File: config.mk
export PLATFORM = asap7
export DESIGN_NAME = icache
export DESIGN_NICKNAME = d
export VERILOG_FILES = /design/src/rtl/cpu_types_pkg.sv /design/src/rtl/icache.sv
export SDC_FILE = /design/constraint.sdc
export NUM_CORES = 1
export LEC_CHECK = 0
export CAP_MARGIN = 20
export CELL_PAD_IN_SITES_DETAIL_PLACEMENT = 1
export CELL_PAD_IN_SITES_GLOBAL_PLACEMENT = 1
export CORE_MARGIN = 2
export CORE_UTILIZATION = 40
export CORNER = WC
export CTS_CLUSTER_DIAMETER = 15
export DETAILED_ROUTE_END_ITERATION = 8
export DONT_BUFFER_PORTS = 1
export PLACE_DENSITY_LB_ADDON = 0.1
export SYNTH_ARGS = -nofsm -noshare
export SYNTH_HDL_FRONTEND = slang
export SYNTH_SLANG_ARGS = --single-unit
File: constraint.sdc
# times in ps, capacitances in fF
create_clock -name CLK -period 1395 [get_ports CLK]
set_clock_uncertainty 5 [all_clocks]
set_input_delay 139.5 -clock CLK [delete_from_list [all_inputs] [get_ports CLK]]
set_output_delay 139.5 -clock CLK [all_outputs]
set_load 5 [all_outputs]
File: src/rtl/cpu_types_pkg.sv
// Shared CPU types: machine word, instruction-cache frame and cache FSM state.
// Frame tags are stored zero-extended to 30 bits so one struct serves every cache depth.
// No timing or backpressure: types and one pure helper only.
package cpu_types_pkg;

    typedef logic [31:0] word_t;

    typedef enum logic {
        LOOKUP = 1'b0,
        MISS   = 1'b1
    } icache_state_t;

    typedef struct packed {
        logic        valid;
        logic [29:0] tag;
        word_t       data;
    } icache_frame_t;

    function automatic word_t word_align(input word_t addr);
        return addr & 32'hFFFF_FFFC;
    endfunction

endpackage

File: src/rtl/icache.sv
// Direct-mapped one-word instruction cache; optional counters under ICACHE_STATS_EN.
// Latency: hits are combinational (0 cycles); a miss costs memory access cycles + 1.
// Backpressure: iwait high holds the cache in MISS; requests changing meanwhile do not abort the fill.
module icache
    import cpu_types_pkg::*;
#(
    parameter int ICACHE_SETS = 16
) (
    input  logic        CLK,
    input  logic        RST,
    input  logic        imemREN,
    input  logic [31:0] imemaddr,
    output logic        ihit,
    output logic [31:0] imemload,
    input  logic        iflush,
    output logic        iREN,
    output logic [31:0] iaddr,
    input  logic        iwait,
    input  logic [31:0] iload,
    output logic [31:0] hit_count,
    output logic [31:0] miss_count
);

    localparam int IDX  = $clog2(ICACHE_SETS);
    localparam int TAGW = 30 - IDX;

    icache_frame_t frames [ICACHE_SETS];
    icache_state_t state;
    word_t         miss_addr;

    logic [IDX-1:0] req_idx;
    logic [IDX-1:0] miss_idx;
    logic [29:0]    req_tag;
    logic [29:0]    miss_tag;
    icache_frame_t  hit_frame;
    logic           lookup_miss;

    assign req_idx  = imemaddr[IDX+1:2];
    assign req_tag  = 30'(imemaddr[31:IDX+2]);
    assign miss_idx = miss_addr[IDX+1:2];
    assign miss_tag = 30'(miss_addr[31:IDX+2]);

    always_comb begin
        hit_frame = frames[req_idx];
        ihit      = !RST && (state == LOOKUP) && imemREN && !iflush
                    && hit_frame.valid && (hit_frame.tag == req_tag);
        imemload  = ihit ? hit_frame.data : '0;
        iREN      = !RST && (state == MISS);
        iaddr     = iREN ? miss_addr : '0;
    end

    assign lookup_miss = (state == LOOKUP) && imemREN && !ihit && !iflush;

    // Tag and data are left unreset; only the valid bits gate the lookup.
    always_ff @(posedge CLK) begin
        if (RST) begin
            state     <= LOOKUP;
            miss_addr <= '0;
            for (int i = 0; i < ICACHE_SETS; i++) frames[i].valid <= 1'b0;
        end else if (iflush) begin
            state <= LOOKUP;
            for (int i = 0; i < ICACHE_SETS; i++) frames[i].valid <= 1'b0;
        end else begin
            case (state)
                LOOKUP: begin
                    if (lookup_miss) begin
                        state     <= MISS;
                        miss_addr <= word_align(imemaddr);
                    end
                end
                MISS: begin
                    if (!iwait) begin
                        frames[miss_idx] <= '{valid: 1'b1, tag: miss_tag, data: iload};
                        state            <= LOOKUP;
                    end
                end
                default: state <= LOOKUP;
            endcase
        end
    end

`ifdef ICACHE_STATS_EN
    always_ff @(posedge CLK) begin
        if (RST) begin
            hit_count  <= '0;
            miss_count <= '0;
        end else begin
            if (ihit)        hit_count  <= hit_count + 32'd1;
            if (lookup_miss) miss_count <= miss_count + 32'd1;
        end
    end
`else
    assign hit_count  = '0;
    assign miss_count = '0;
`endif

    logic unused_tagw;
    assign unused_tagw = (TAGW > 0);

endmodule

File: asap7_excerpts/config.mk
# Excerpt of asap7/config.mk
# The design's config.mk overrides what is set with ?=.
export DONT_USE_CELLS          = *x1p*_ASAP7* *xp*_ASAP7*
export DONT_USE_CELLS          += SDF* ICG*
export IO_PLACER_H             ?= M4
export IO_PLACER_V             ?= M5
export PLACE_DENSITY ?= 0.60
export MIN_ROUTING_LAYER       ?= M2
export MIN_CLK_ROUTING_LAYER   ?= M4
export MAX_ROUTING_LAYER       ?= M7
File: asap7_excerpts/tech.lef
# Excerpt of asap7/lef/asap7_tech_1x_201209.lef
LAYER M1
  TYPE ROUTING ;
  DIRECTION VERTICAL ;
  PITCH 0.036 ;
  WIDTH 0.018 ;
END M1
LAYER M2
  TYPE ROUTING ;
  DIRECTION HORIZONTAL ;
  WIDTH 0.018 ;
  PITCH 0.045 0.036 ;
END M2
LAYER M3
  TYPE ROUTING ;
  DIRECTION VERTICAL ;
  PITCH 0.036 ;
  WIDTH 0.018 ;
END M3
LAYER M4
  TYPE ROUTING ;
  DIRECTION HORIZONTAL ;
  PITCH 0.048 ;
  WIDTH 0.024 ;
END M4
LAYER M5
  TYPE ROUTING ;
  DIRECTION VERTICAL ;
  PITCH 0.048 ;
  WIDTH 0.024 ;
END M5
LAYER M6
  TYPE ROUTING ;
  DIRECTION HORIZONTAL ;
  PITCH 0.064 ;
  WIDTH 0.032 ;
END M6
LAYER M7
  TYPE ROUTING ;
  DIRECTION VERTICAL ;
  PITCH 0.064 ;
  WIDTH 0.032 ;
  TYPE ROUTING ;
  DIRECTION VERTICAL ;
END M7
# Excerpt of asap7/lef/asap7sc7p5t_28_R_1x_220121a.lef
SITE asap7sc7p5t
  CLASS CORE ;
  SIZE 0.054 BY 0.270 ;
END asap7sc7p5t
File: asap7_excerpts/setRC.tcl
# Excerpt of asap7/setRC.tcl
# Resistance in kohm and capacitance in fF, per um of wire. Final timing uses extracted values instead.
set_layer_rc -layer M2 -resistance 4.62311E-02 -capacitance 1.84542E-01
set_layer_rc -layer M3 -resistance 3.63251E-02 -capacitance 1.53955E-01
set_layer_rc -layer M4 -resistance 2.03083E-02 -capacitance 1.89434E-01
set_layer_rc -layer M5 -resistance 1.93005E-02 -capacitance 1.71593E-01
set_layer_rc -layer M6 -resistance 1.18619E-02 -capacitance 1.76146E-01
set_layer_rc -layer M7 -resistance 1.25311E-02 -capacitance 1.47030E-01
set_wire_rc -signal -resistance 3.23151E-02 -capacitance 1.73323E-01
set_wire_rc -clock -resistance 5.13971E-02 -capacitance 1.44549E-01
File: asap7_excerpts/cells.lib
/* Excerpt of the cell library that the flow read, with its values unchanged. Cells: for some kinds
   of gate, the type with the most instances after synthesis of run 1. Some cells of the worst setup
   path after layout of run 1 are included. Delay tables are given for some arcs of that path. Units
   and nominal conditions, the same in each file, are given once. Other cells, attributes and tables
   are omitted. */
/* asap7/lib/NLDM/asap7sc7p5t_AO_RVT_SS_nldm_211120.lib.gz */
library (asap7sc7p5t_AO_RVT_SS_nldm_211120) {
  delay_model : table_lookup;
  capacitive_load_unit (1,ff);
  leakage_power_unit : "1pW";
  time_unit : "1ps";
  voltage_unit : "1V";
  input_threshold_pct_fall : 50;
  input_threshold_pct_rise : 50;
  nom_temperature : 100;
  nom_voltage : 0.63;
  output_threshold_pct_fall : 50;
  output_threshold_pct_rise : 50;
  slew_lower_threshold_pct_fall : 10;
  slew_lower_threshold_pct_rise : 10;
  slew_upper_threshold_pct_fall : 90;
  slew_upper_threshold_pct_rise : 90;
  operating_conditions (PVT_0P63V_100C) {
    process : 1;
    temperature : 100;
    voltage : 0.63;
  }
  cell (AO21x1_ASAP7_75t_R) {
    area : 0.08748;
    leakage_power () {
      value : 1595.57;
    }
    pin (Y) {
      direction : output;
      function : "(A1 * A2) + (B)";
    }
    pin (A1) {
      direction : input;
      capacitance : 0.514506;
    }
    pin (A2) {
      direction : input;
      capacitance : 0.528252;
    }
    pin (B) {
      direction : input;
      capacitance : 0.529141;
    }
  }
}
/* asap7/lib/NLDM/asap7sc7p5t_INVBUF_RVT_SS_nldm_220122.lib.gz */
library (asap7sc7p5t_INVBUF_RVT_SS_nldm_211120) {
  lu_table_template (delay_template_7x7_x1) {
    variable_1 : input_net_transition;
    variable_2 : total_output_net_capacitance;
  }
  cell (BUFx2_ASAP7_75t_R) {
    area : 0.0729;
    leakage_power () {
      value : 1885.9;
    }
    pin (Y) {
      direction : output;
      function : "A";
    }
    pin (A) {
      direction : input;
      capacitance : 0.5065;
    }
  }
  cell (BUFx6f_ASAP7_75t_R) {
    area : 0.1458;
    pin (Y) {
      direction : output;
      function : "A";
      timing () {
        related_pin : "A";
        timing_sense : positive_unate;
        timing_type : combinational;
        cell_fall (delay_template_7x7_x1) {
          index_1 ("5, 10, 20, 40, 80, 160, 320");
          index_2 ("2.88, 5.76, 11.52, 23.04, 46.08, 92.16, 184.32");
          values ( \
            "23.4347, 26.8166, 32.4494, 42.4492, 61.4884, 99.0754, 174.014", \
            "25.3251, 28.6431, 34.2268, 44.2316, 63.2571, 100.827, 175.808", \
            "28.8082, 32.1925, 37.8381, 47.8333, 66.8814, 104.484, 179.415", \
            "35.6888, 39.0962, 44.7122, 54.6717, 73.7153, 111.175, 186.126", \
            "45.8207, 49.4843, 55.4354, 65.6246, 84.6795, 122.125, 197.015", \
            "59.1864, 63.2342, 69.599, 80.1976, 99.4632, 136.81, 211.456", \
            "76.2117, 80.7925, 87.8708, 99.0524, 118.571, 156.154, 230.7" \
          );
        }
      }
    }
    pin (A) {
      direction : input;
      capacitance : 1.11924;
    }
  }
}
/* asap7/lib/NLDM/asap7sc7p5t_OA_RVT_SS_nldm_211120.lib.gz */
library (asap7sc7p5t_OA_RVT_SS_nldm_211120) {
  lu_table_template (delay_template_7x7_x1) {
    variable_1 : input_net_transition;
    variable_2 : total_output_net_capacitance;
  }
  cell (OAI21x1_ASAP7_75t_R) {
    area : 0.11664;
    pin (Y) {
      direction : output;
      function : "(!A1 * !A2) + (!B)";
      timing () {
        related_pin : "A2";
        timing_sense : negative_unate;
        timing_type : combinational;
        cell_rise (delay_template_7x7_x1) {
          index_1 ("5, 10, 20, 40, 80, 160, 320");
          index_2 ("0.72, 1.44, 2.88, 5.76, 11.52, 23.04, 46.08");
          values ( \
            "15.0176, 19.6374, 28.8024, 47.0691, 83.5024, 156.346, 302.021", \
            "16.3733, 20.9956, 30.1969, 48.4706, 84.9119, 157.78, 303.42", \
            "18.913, 23.5581, 32.7193, 51.0865, 87.5827, 160.341, 305.983", \
            "23.016, 28.2691, 37.8724, 56.1437, 92.663, 165.4, 311.097", \
            "28.5238, 35.1494, 46.5346, 66.335, 102.907, 175.657, 321.127", \
            "35.9965, 44.2445, 58.6975, 82.664, 122.738, 195.824, 341.827", \
            "45.8572, 56.72, 75.1071, 105.351, 154.094, 237.068, 381.341" \
          );
        }
      }
    }
    pin (A1) {
      direction : input;
      capacitance : 1.02824;
    }
    pin (A2) {
      direction : input;
      capacitance : 0.874367;
    }
    pin (B) {
      direction : input;
      capacitance : 1.16756;
    }
  }
}
/* asap7/lib/NLDM/asap7sc7p5t_SEQ_RVT_SS_nldm_220123.lib */
library (asap7sc7p5t_SEQ_RVT_SS_nldm_220123) {
  cell (DFFHQNx1_ASAP7_75t_R) {
    area : 0.2916;
    leakage_power () {
      value : 3148.24;
    }
    pin (QN) {
      direction : output;
      function : "IQN";
    }
    pin (CLK) {
      direction : input;
      capacitance : 0.446638;
    }
    pin (D) {
      direction : input;
      capacitance : 0.524726;
    }
    ff (IQN,IQNN) {
      clocked_on : "CLK";
      next_state : "!D";
    }
  }
}
/* asap7/lib/NLDM/asap7sc7p5t_SIMPLE_RVT_SS_nldm_211120.lib.gz */
library (asap7sc7p5t_SIMPLE_RVT_SS_nldm_211120) {
  cell (AND2x2_ASAP7_75t_R) {
    area : 0.08748;
    leakage_power () {
      value : 2258.46;
    }
    pin (Y) {
      direction : output;
      function : "(A * B)";
    }
    pin (A) {
      direction : input;
      capacitance : 0.447496;
    }
    pin (B) {
      direction : input;
      capacitance : 0.490388;
    }
  }
  cell (NAND2x1_ASAP7_75t_R) {
    area : 0.08748;
    leakage_power () {
      value : 1019.9;
    }
    pin (Y) {
      direction : output;
      function : "(!A) + (!B)";
    }
    pin (A) {
      direction : input;
      capacitance : 0.924899;
    }
    pin (B) {
      direction : input;
      capacitance : 0.924444;
    }
  }
}
# After elaboration in Yosys (flattened, before gate mapping)
# Memory sizes are Yosys's and may differ from the RTL's.
# Cells that the tools add are included.
# op_classes
muxes	34
bitwise_logic	18
n_reduce_logical	15
eq_ne	1
# op_table
operator	count
32-bit 2-to-1 mux	2
59-bit 2-to-1 mux	1
59-bit OR reduction	1
30-bit by 26-bit == test with 1-bit output	1
1-bit 2-to-1 mux	28
1-bit bitwise OR	16
1-bit logical AND	9
4-bit 2-to-1 mux	1
1-bit logical NOT	3
3-bit AND reduction	1
2-bit 2-to-1 mux	1
1-bit inverter	2
1-bit case mux with 2 select lines	1
2-bit OR reduction	1
# totals
ff_bits	31
inputBits	69
mem_count	1
wordCells	71
ram_bits	944
out_inout_bits	130
# memory_table
name	depth	word_bits	rd	rd_clocked_by_memory_dff	write_ports	line	text
frames	16	59	1	0	16	icache.sv:27	icache_frame_t frames [ICACHE_SETS];

# Logic depth before layout (Yosys ltp)
# Gate-level depths: netlist of run 1.
# logic_depth
word_depth	11
ltp_mapped	14
ltp_nobuf	9

# Least setup slack after synthesis of run 1
# No wires, ideal clock.
# synth_timing
kind	input to output
from	in imemaddr[2]
to	out imemload[10]
path_buffers	5
t_required_ps	1250.5
cell_stages	13
slack_ps	548.9
arrival_ps	701.6
cell_sequence	BUFx6f BUFx12f BUFx6f BUFx6f NAND2x1 OA211x2 OA33x2 NAND3x1 AND5x1 AND5x1 AND4x2 BUFx3 OA21x2
# synth_between
elab_chain_cells	4
elab_cells_between_ends	5
cone_classes	1 x eq/ne; 1 x mux; 2 x reduce/logical; 1 x memory
# synth_lines
element	line	text
start: declaration	icache.sv:12	input logic [31:0] imemaddr,
memory read 16 x 59 bit *	n/a	
30-bit by 26-bit == test with 1-bit output / 1-bit logical AND (equally long branches)	icache.sv:46	&& hit_frame.valid && (hit_frame.tag == req_tag);
1-bit logical AND	icache.sv:46	
32-bit 2-to-1 mux *	icache.sv:47	imemload = ihit ? hit_frame.data : '0;
end: declaration	icache.sv:14	output logic [31:0] imemload,
# Mark *: on every way between the ends. The rest lies on a longest branch, timed or not.

# Worst setup path after layout of run 1
# layout_timing
from	in imemaddr[3]
to	out imemload[9]
# Same word-level chain as after synthesis.

# Cells and area after synthesis of run 1, for the excerpt's cell types
# synth_cell_usage
cell	count	total_area_um2
DFFHQNx1	975	284.310
AO21x1	761	66.572
BUFx2	567	41.334
AND2x2	433	37.879
NAND2x1	426	37.266
OAI21x1	29	3.383
BUFx6f	8	1.166
types not in the excerpt (33)	2375	226.602
total	5574	698.513

# Slew, load and delay along the final worst setup path of run 1
# With extracted wires. A load is pins plus wire; the timer also models wire resistance, so a delay can differ from the table's value at that load.
# layout_launch
kind	input to output
port_arrival_ps	139.5
# layout_arcs
cell	pins	edges	input_wire_delay_ps	in_slew_ps	fanout	output_load_fF	cell_delay_ps	out_arrival_ps
BUFx24	A->Y	rise->rise	10.1	31.9	123	104.36	45.3	194.9
BUFx24	A->Y	rise->rise	17.7	104.4	119	102.61	69.4	282.0
BUFx24	A->Y	rise->rise	26.0	122.4	132	111.34	83.1	391.0
INVx5	A->Y	rise->fall	21.7	121.8	14	15.05	48.7	461.5
BUFx6f	A->Y	fall->fall	4.9	68.2	59	49.80	70.6	537.0
OA211x2	C->Y	fall->fall	30.9	137.9	4	3.27	109.8	677.7
OR3x1	C->Y	fall->fall	0.1	36.5	1	0.72	49.3	727.2
AND3x1	C->Y	fall->fall	0.1	18.6	1	1.59	31.8	759.0
OAI21x1	A2->Y	fall->rise	0.3	23.5	1	1.62	25.5	784.8
AND4x1	D->Y	rise->rise	0.4	37.4	1	0.70	49.2	834.3
AND5x1	D->Y	rise->rise	0.1	23.1	1	0.72	61.8	896.2
AND4x2	B->Y	rise->rise	0.1	24.9	2	3.64	64.8	961.0
BUFx2	A->Y	rise->rise	1.6	43.3	16	16.63	84.0	1046.6
OA21x2	B->Y	rise->rise	8.9	134.6	1	5.23	71.0	1126.5
# layout_capture
arrival_ps	1127.1
t_required_ps	1250.5
slack_ps	123.4

==> summary.txt, run 1 <==
Status: completed
Area delta synth->final: 1.69%
Max Slew Vio Count: 0
Pre-CTS setup slack: 164 ps
WP data arrival: 1127 ps
CTS tree: done
RSZ-0062 raised after global routing: no
Initial cell density of the core: 40.3%
DR WL/cell: 3.56 µm
Ant. Diodes: 0
Setup TNS: 0 ps
Top cells by area, synth: DFFHQNx1 41%, AO21x1 9.5%, OA211x2 6.3%
Maximum VDD drop: 1.13 mV
Share of cells above drive strength 1: 24.7%
Critical Path End Type: output port
Final hold vios: 0
Crit-path max FO: 132
Max-cap violation count: 0
Via count: 49,100
Routability Congestion: 0.555
Most used DFF post-synth: DFFHQNx1
Largest net degree at the start of global routing: 228
Drt drc: 0
Port Buffers: 0
Leading area contributor after synthesis: DFFHQNx1
CP Class: in2out
Drt total wl: 20.3 mm
Final worst path period share: 91.2%
Final non-filler cell total: 5,689
Final setup fails: 0
Die boundary height: 45.8 µm
Root buffer cell: BUFx8
Async SR Flop Fraction: 0%
Synthesized area: 699 µm²
HP Start: imemREN
Chip Width: 45.8 µm
Top-area cell type share of the netlist area: 40.7%
Dpl hpwl: 11.5 mm
Worst skew pair latency: 166 ps
Remaining Overflow, GRT: 0
Hold Crit Class: in2reg
Setup Buffers After CTS: 0
Htree depth: 2
Flip-flop and latch area: 284 µm²
Min cycle time layout: 1272 ps
Leakage: 9020 nW
Post-synthesis sequential area ratio: 40.7%
Num ports: 199
Slew HR: 3.64%
Ys Warns: 1
Die area: 2100 µm²
Clock Tree Buf Depth: 3
Fmax: 0.786 GHz
PwrDens: 2050 nW/µm²
Library cells used by synthesis: 40
All-layer global routing usage: 11.1%
Fin nets: 5,325
Drt first-iter violations: 920
Vias per cell: 8.62
DRT Pass-1 Iters: 4
Critical path required time: 1251 ps
Clk slew on worst S/H paths: 22 ps
# rows: 154
CP Launch Type: input pin
Dpl cells: 5,519
Post-route ant nets: 0
CTS Sinks: 975
Reg-to-reg setup timing slack: 625 ps
Crit path from: imemaddr[3]
Mean Syn Cell Area: 0.125 µm²
FF+latch count, synth: 975
Post-CTS sizing: 0
Synth Instances: 5,574
Reg2reg start: miss_addr[3]
Layout fillers: 10,500
Area of the multi-input gates: 351 µm²
CTS buffer count: 59
Final worst slack: 123 ps
Least-Margin Pin Slew: 308 ps
First-pass GRT wire length: 28.5 mm
Hold Slack: 17.2 ps
Design Power: 1.45 mW
Core region area: 1730 µm²
Vias in the first global route: 43,500
power breakdown:
part	internal, mW	switching (mW)	total, mW
Sequential	0.709	0.0207	0.733
Combinational	0.0780	0.0916	0.175
Clock	0.300	0.245	0.546
Total	1.09	0.357	1.45
stage by stage:
step | utilization [%] | cell area [µm²]
after floorplan | - | 701
after global placement | 39.1 | 678
after detailed placement | 39.1 | 678
after CTS | 40.9 | 709
after global routing | 41.0 | 710
final | 41.0 | 710
cells in the final DEF (no fill, tap or decap), types with 55 or more instances in the layout:
master,n
AND2x2,433
AND3x1,314
AO21x1,761
AOI21x1,327
BUFx16f,55
BUFx2,118
DFFHQNx1,975
INVx1,382
NAND2x1,426
NOR2x1,411
OA211x2,375
OA21x2,139
OR3x1,136
TIELOx1,66
final cells by class:
| class | count | share of cell area [%] |
|---|---|---|
| Clock inverter | 13 | 0.236 |
| Sequential cell | 975 | 40.0 |
| Clock buffer | 95 | 3.51 |
| Tap cell | 386 | 1.58 |
| Timing Repair Buffer | 160 | 2.34 |
| Tie cell | 66 | 0.406 |
| Multi-Input combinational cell | 3607 | 49.5 |
| Inverter | 387 | 2.41 |
critical path, stage by stage:
cell     delay, ps
BUFx24          45
BUFx24          69
BUFx24          83
INVx5           49
BUFx6f          71
OA211x2        110
OR3x1           49
AND3x1          32
OAI21x1         25
AND4x1          49
AND5x1          62
AND4x2          65
BUFx2           84
OA21x2          71
cell families after synthesis:
| kind of cell | synth area share (%) |
|---|---|
| xor gates and xnor gates | 0.161 |
| AOI/OAI and AO/OA | 26.6 |
| and+or+nand+nor | 23.5 |
| other | 0.00626 |
| DFF | 40.7 |
| buffers and inverters | 8.97 |
state kept, by name, summed over array words and instances (netlist names):
| register | count |
|---|---|
| miss_addr | 30 |
| frames | 944 |
| state | 1 |
Yosys cell counts, types with 3 or more instances:
cell type    n
OR2x2       33
BUFx2      567
OA33x2       4
AO32x1       6
OA211x2    375
INVx1      385
AND2x2     433
OR5x1        3
BUFx4f       5
NOR2x1     411
AOI211x1     5
AND5x1      15
OR3x1      136
AND3x1     314
OR4x1       17
AO22x1      46
BUFx3       21
AO211x2     30
DFFHQNx1   975
AND4x1      39
AO33x2       7
XNOR2x2      7
BUFx6f       8
OA21x2     139
AOI22x1     20
AOI21x1    327
NAND3x1     13
OAI21x1     29
AO21x1     761
BUFx12f      3
NAND2x1    426
NOR3x1       3
path summary, 6_finish.rpt:
kind                     to  cells past startpoint
min reg2reg  frames[11][50]                      1
min                   state                      3
max reg2reg   frames[12][9]                      6
max             imemload[9]                     14
per-layer routing:
layer / vias up / track usage, % / wire length [µm]
M3: 2176 / 23.0 / 9790
M7: - / 0 / 0
M1: 18000 / - / -
M4: 254 / 2.52 / 1530
M6: 0 / 0 / 0
M5: 0 / 1.29 / 311
M2: 28600 / 27.0 / 8640
timing repair:
item                                   4_1_cts  5_1_grt
endpoints found under the hold margin      539        0
setup endpoints to repair                    0        0
hold buffers                                59        0
Note: power is estimated with default switching activity, not from simulation.
==> run 2: changes to the inputs <==
- CORE_UTILIZATION: 40 -> 55
- PLACE_DENSITY_LB_ADDON: 0.1 -> 0.25
==> run 2 against run 1 <==
  * The flow now finishes with violations (max-slew violations)
  * Critical endpoint is now imemload[29]
  * Largest cell class unchanged
  * First-iteration DRC count up 21%
  * Die area down 25%
  * Sequential share of layout area up 0.40 points
  * Routed wire length down 8.7%
  * Hold slack worse by 5.2 ps
  * Design area down 0.98%
==> summary.txt, run 2 (same netlist as run 1, synthesis figures left out) <==
Status: complete, but fails checks
Failing checks: max-slew violations
CTS buffer count: 55 (-6.8%)
Vias per cell: 8.81 (+2.2%)
DR WL/cell: 3.29 µm (-7.6%)
Worst reg2reg path endpoint: frames[9][2]
Top flop regs: frames: 944 flops, miss_addr: 30 flops, state: 1 flops
All-layer global routing usage: 13.6% (+2.5 points)
M4 routed WL: 2.24 mm (+47%)
Via count: 49,500 (+1.0%)
Initial cell density of the core: 55.6% (+15 points)
Design Power: 1.40 mW (-3.7%)
First-pass GRT wire length: 26.8 mm (-6.0%)
Fin nets: 5,323 (-0.038%)
Largest net degree at the start of global routing: 172 (-25%)
Maximum VDD drop: 1.09 mV (-3.4%)
Die boundary height: 39.6 µm (-13%)
CP Launch Type: input pin
Vias in the first global route: 44,600 (+2.5%)
CP Class: in2out
Share of cells above drive strength 1: 24.5% (-0.13 points)
CTS Sinks: 975 (unchanged)
Die area: 1570 µm² (-25%)
Min cycle time layout: 1375 ps (+104 ps)
Area delta synth->final: 0.699%
M3 wire length: 9.13 mm (-6.8%)
Htree depth: 2 (unchanged)
Max-cap violation count: 0 (unchanged)
Final setup fails: 0 (unchanged)
Leakage: 8890 nW (-1.5%)
Dpl hpwl: 10.5 mm (-8.4%)
Drt total wl: 18.5 mm (-8.7%)
Core region area: 1260 µm² (-27%)
Most common cell after layout, fill and taps aside: DFFHQNx1
Hold Crit Class: in2reg
Setup TNS: 0 ps (unchanged)
Worst skew pair latency: 161 ps (-6 ps)
Commonest non-fill, non-tap cells in the layout: 975 x DFFHQNx1, 761 x AO21x1, 433 x AND2x2, 426 x NAND2x1, 411 x NOR2x1
Critical path required time: 1251 ps (about the same)
Largest Register: frames
# rows: 131 (-15%)
Hold depth: 2 (-1)
Drt first-iter violations: 1,114 (+21%)
DRT M2 WL: 6.71 mm (-22%)
Final worst path period share: 98.6% (+7.4 points)
CTS tree: done
Clk slew on worst S/H paths: 24 ps (+2 ps)
Reg2reg start: miss_addr[5]
Drt drc: 0 (unchanged)
Num ports: 199 (unchanged)
Port Buffers: 0 (unchanged)
Remaining Overflow, GRT: 0 (unchanged)
DRT Pass-1 Iters: 7 (+3)
Fmax: 0.727 GHz (-7.5%)
Clock Tree Buf Depth: 3 (unchanged)
Crit-path max FO: 133 (+0.76%)
Critical Path End Type: output port
Chip Width: 39.6 µm (-13%)
Slew HR: -114% (-120 points)
Reg-to-reg setup timing slack: 557 ps (-67 ps)
Root buffer cell: BUFx8
PwrDens: 1990 nW/µm² (-2.8%)
WHS Endpoint: miss_addr[19]
WP data arrival: 1231 ps (+104 ps)
HP Start: imemaddr[19]
Routability Congestion: 0.576 (+3.9%)
Final hold vios: 0 (unchanged)
Post-CTS sizing: 0 (unchanged)
Least-Margin Pin Slew: 685 ps (+377 ps)
Post-route ant nets: 0 (unchanged)
Ant. Diodes: 0 (unchanged)
RSZ-0062 raised after global routing: no
Largest register FFs: 944 (unchanged)
FF-to-FF path depth: 7 (+1)
Max Slew Vio Count: 157 (+157)
run 2: how the worst max path moves through the flow:
stage                     slack (ps)  cells past startpoint           end        start
after floorplan                  549                     13  imemload[10]  imemaddr[2]
after global placement           191                     13  imemload[29]  imemaddr[2]
after detailed placement         182                     13  imemload[29]  imemaddr[2]
after CTS                        183                     13  imemload[29]  imemaddr[2]
after global routing              64                     13  imemload[29]  imemaddr[2]
final                             20                     10  imemload[29]  imemaddr[4]
run 2: power breakdown:
group / leakage [nW] / total, mW / switching (mW) / internal (mW)
sequential: 2990 / 0.734 / 0.0220 / 0.709
combinational: 5420 / 0.171 / 0.0879 / 0.0781
clock: 484 / 0.494 / 0.230 / 0.263
run 2: cell type report:
type	count	area (µm²)
Timing Repair Buffer	162	15.0
Fill cell	8675	553
Sequential cell	975	284
Tie cell	66	2.89
Multi-Input combinational cell	3607	351
Clock inverter	6	0.481
Tap cell	328	9.56
Clock buffer	91	22.5
Inverter	387	17.1
run 2: layer usage:
metal	vias up	GRT usage (%)
M3	3080	28.7
M5	2	2.00
M1	18000	-
M2	28100	31.8
M4	332	3.28
M7	-	0.0141
M6	2	0
run 2: per-stage QoR:
step	cell area [µm²]	hold slack (ps)	worst slack [ps]	util, %	std cells
finish	703	12.0	19.6	56.0	5622
global route	703	0.589	64.2	56.0	5622
CTS	702	0.141	183	55.9	5612
detailed placement	675	71.3	182	53.7	5453
global placement	675	70.5	191	53.7	5453
floorplan	701	68.5	549	-	5639
run 2: repair_timing:
action | 4_1_cts | 5_1_grt
hold buffers | 62 | 9
setup buffers | 0 | 0
endpoints found under the hold margin | 447 | 11
run 2: critical path, cell delays in order:
cell and delay (ps):
INVx4 208, AND2x2 146, OA211x2 101, OR4x1 82
AO21x1 45, AOI22x1 22, AND5x1 60, AND4x2 60
BUFx5 68, OA21x2 76
==> run 3: changes to the inputs <==
- CORE_UTILIZATION: 55 -> 45
==> run 3 against run 2 <==
  * The run still ends with max-slew violations unresolved
  * Core utilization down 10 points
  * Sequential share of layout area fell by 0.18 points
  * Setup slack improved by 140 ps
  * Critical path depth up 2
  * Clock power increased by 6.5%
  * Combinational power about the same
  * Sequential power about the same
  * Die area rose by 20%
  * Design area grew 0.44%
  * Critical path type unchanged
==> summary.txt, run 3 (same netlist as run 1, synthesis figures left out) <==
Int Power: 1.07 mW (+2.0%)
DP Area: 676 µm² (+0.25%)
Remaining Overflow, GRT: 0 (unchanged)
First-pass GRT wire length: 27.2 mm (+1.5%)
Drt total wl: 18.9 mm (+2.4%)
Ant. Diodes: 0 (unchanged)
Core region area: 1540 µm² (+22%)
Vias per cell: 8.69 (-1.4%)
Leakage: 8930 nW (+0.43%)
Critical Path End Type: output port
Die area: 1880 µm² (+20%)
Clk slew on worst S/H paths: 24 ps (about the same)
Maximum VDD drop: 1.02 mV (-6.8%)
Sequential power share: 51.2% (-1.3 points)
# rows: 145 (+11%)
Post-CTS sizing: 0 (unchanged)
Final hold vios: 0 (unchanged)
Hold Slack: 11.8 ps (-0.234 ps)
Top flop regs: frames: 944 flops, miss_addr: 30 flops, state: 1 flops
Switching part of the total power: 24.5% (+0.17 points)
Vias in the first global route: 44,000 (-1.3%)
Area delta synth->final: 1.14%
Dpl hpwl: 10.8 mm (+3.2%)
Fmax: 0.807 GHz (+11%)
Post-route ant nets: 0 (unchanged)
PwrDens: 2030 nW/µm² (+1.8%)
Drt first-iter violations: 1,069 (-4.0%)
Max-cap violation count: 0 (unchanged)
Clock Tree Buf Depth: 3 (unchanged)
M4 routed WL: 1.77 mm (-21%)
Routability Congestion: 0.570 (-1.1%)
Layout fillers: 9,689 (+12%)
Htree depth: 2 (unchanged)
Final instance area: 706 µm² (+0.44%)
CTS tree: done
DRT Pass-1 Iters: 5 (-2)
Status: complete, but fails checks
Port Buffers: 0 (unchanged)
DR WL/cell: 3.35 µm (+1.7%)
Die boundary height: 43.4 µm (+9.5%)
All-layer global routing usage: 11.6% (-2.0 points)
Setup TNS: 0 ps (unchanged)
Final setup fails: 0 (unchanged)
Largest Register: frames
Failing checks: max-slew violations
Final worst path period share: 88.9% (-9.7 points)
Crit-path max FO: 221 (+66%)
WP data arrival: 1095 ps (-136 ps)
Combinational power share: 12.0% (-0.2 points)
RSZ-0062 raised after global routing: no
Reg-to-reg setup timing slack: 570 ps (+12 ps)
Largest register FFs: 944 (unchanged)
Max Slew Vio Count: 98 (-38%)
Drt drc: 0 (unchanged)
Most common cell after layout, fill and taps aside: DFFHQNx1
Share of cells above drive strength 1: 24.6% (about the same)
M3 wire length: 9.23 mm (+1.2%)
Fin nets: 5,322 (-0.019%)
DRT M2 WL: 7.62 mm (+14%)
CP Launch Type: input pin
Setup Buffers After CTS: 0 (unchanged)
Via count: 49,200 (-0.78%)
Least-Margin Pin Slew: 439 ps (-246 ps)
Largest net degree at the start of global routing: 222 (+29%)
Initial cell density of the core: 45.4% (-10 points)
Critical path required time: 1251 ps (about the same)
Chip Width: 43.4 µm (+9.5%)
CP Class: in2out
CTS Sinks: 975 (unchanged)
Min cycle time layout: 1240 ps (-136 ps)
Num ports: 199 (unchanged)
Root buffer cell: BUFx8
Worst skew pair latency: 167 ps (+6 ps)
Sw power: 0.350 mW (+2.9%)
CTS buffer count: 57 (+3.6%)
Commonest non-fill, non-tap cells in the layout: 975 x DFFHQNx1, 761 x AO21x1, 433 x AND2x2, 426 x NAND2x1, 411 x NOR2x1
Hold Crit Class: in2reg
Slew HR: -37.3% (+77 points)
Clk pwr share: 36.8% (+1.5 points)
run 3: cell types whose count changed in the layout (fill, tap and decap cells not counted), moves of 2 or more:
cell / before / now
BUFx5: 16 / 25
BUFx3: 17 / 14
BUFx2: 127 / 122
BUFx10: 12 / 10
BUFx4f: 12 / 8
BUFx6f: 6 / 4
CKINVDCx11: 0 / 2
BUFx24: 6 / 8
run 3: power groups by stage:
stage	clock, mW	combinational [mW]	sequential, mW
2_1_floorplan	0	0.160	0.750
3_3_place_gp	0	0.160	0.755
5_1_grt	0.549	0.179	0.734
6_report	0.526	0.171	0.733
4_1_cts	0.529	0.170	0.733
3_5_place_dp	0	0.162	0.755
run 3: worst paths after layout:
check                                   start            end  depth (start not counted)
worst min register to register  frames[8][42]  frames[8][42]                          1
worst min-delay path             imemaddr[26]  miss_addr[26]                          2
worst max register to register   miss_addr[3]   frames[0][4]                          6
worst max-delay path              imemaddr[3]   imemload[26]                         12
run 3: metal layers:
layer / track usage (%) / part of all wire (%) / vias up
M1: - / - / 18000
M2: 27.6 / 40 / 28400
M3: 24.1 / 49 / 2532
M4: 2.81 / 9.4 / 258
M5: 1.38 / 1.7 / 2
M6: 0 / 0.016 / 0
M7: 0 / 0 / -
run 3: critical path: stages:
cell	delay, ps
BUFx24	80
INVx5	73
BUFx2	107
OA211x2	96
OR3x1	62
NAND2x1	27
OA21x2	39
AND2x2	36
AND5x1	58
AND4x2	96
BUFx5	92
OA21x2	69
run 3: timing repair:
| item | 4_1_cts | 5_1_grt |
|---|---|---|
| endpoints found under the hold margin | 530 | 6 |
| hold buffers | 52 | 6 |
| endpoints found under the setup margin | 0 | 0 |
run 3: area by class of cell:
type | count | area, µm² | share of cell area, %
Clock buffer | 90 | 23.7 | 3.35
Sequential cell | 975 | 284 | 40.2
Timing Repair Buffer | 159 | 14.3 | 2.02
Tie cell | 66 | 2.89 | 0.409
Inverter | 387 | 17.1 | 2.43
Multi-Input combinational cell | 3607 | 351 | 49.8
Tap cell | 363 | 10.6 | 1.50
Clock inverter | 11 | 2.08 | 0.295
run 3: through the flow:
stage / worst slack, ps / std cells / utilization, % / power, mW
2_1_floorplan: 549 / 5639 / - / 0.910
3_3_place_gp: 192 / 5499 / 44.0 / 0.915
3_5_place_dp: 177 / 5499 / 44.0 / 0.917
4_1_cts: 191 / 5652 / 45.9 / 1.43
5_1_grt: 122 / 5658 / 45.9 / 1.46
6_report: 155 / 5658 / 45.9 / 1.43
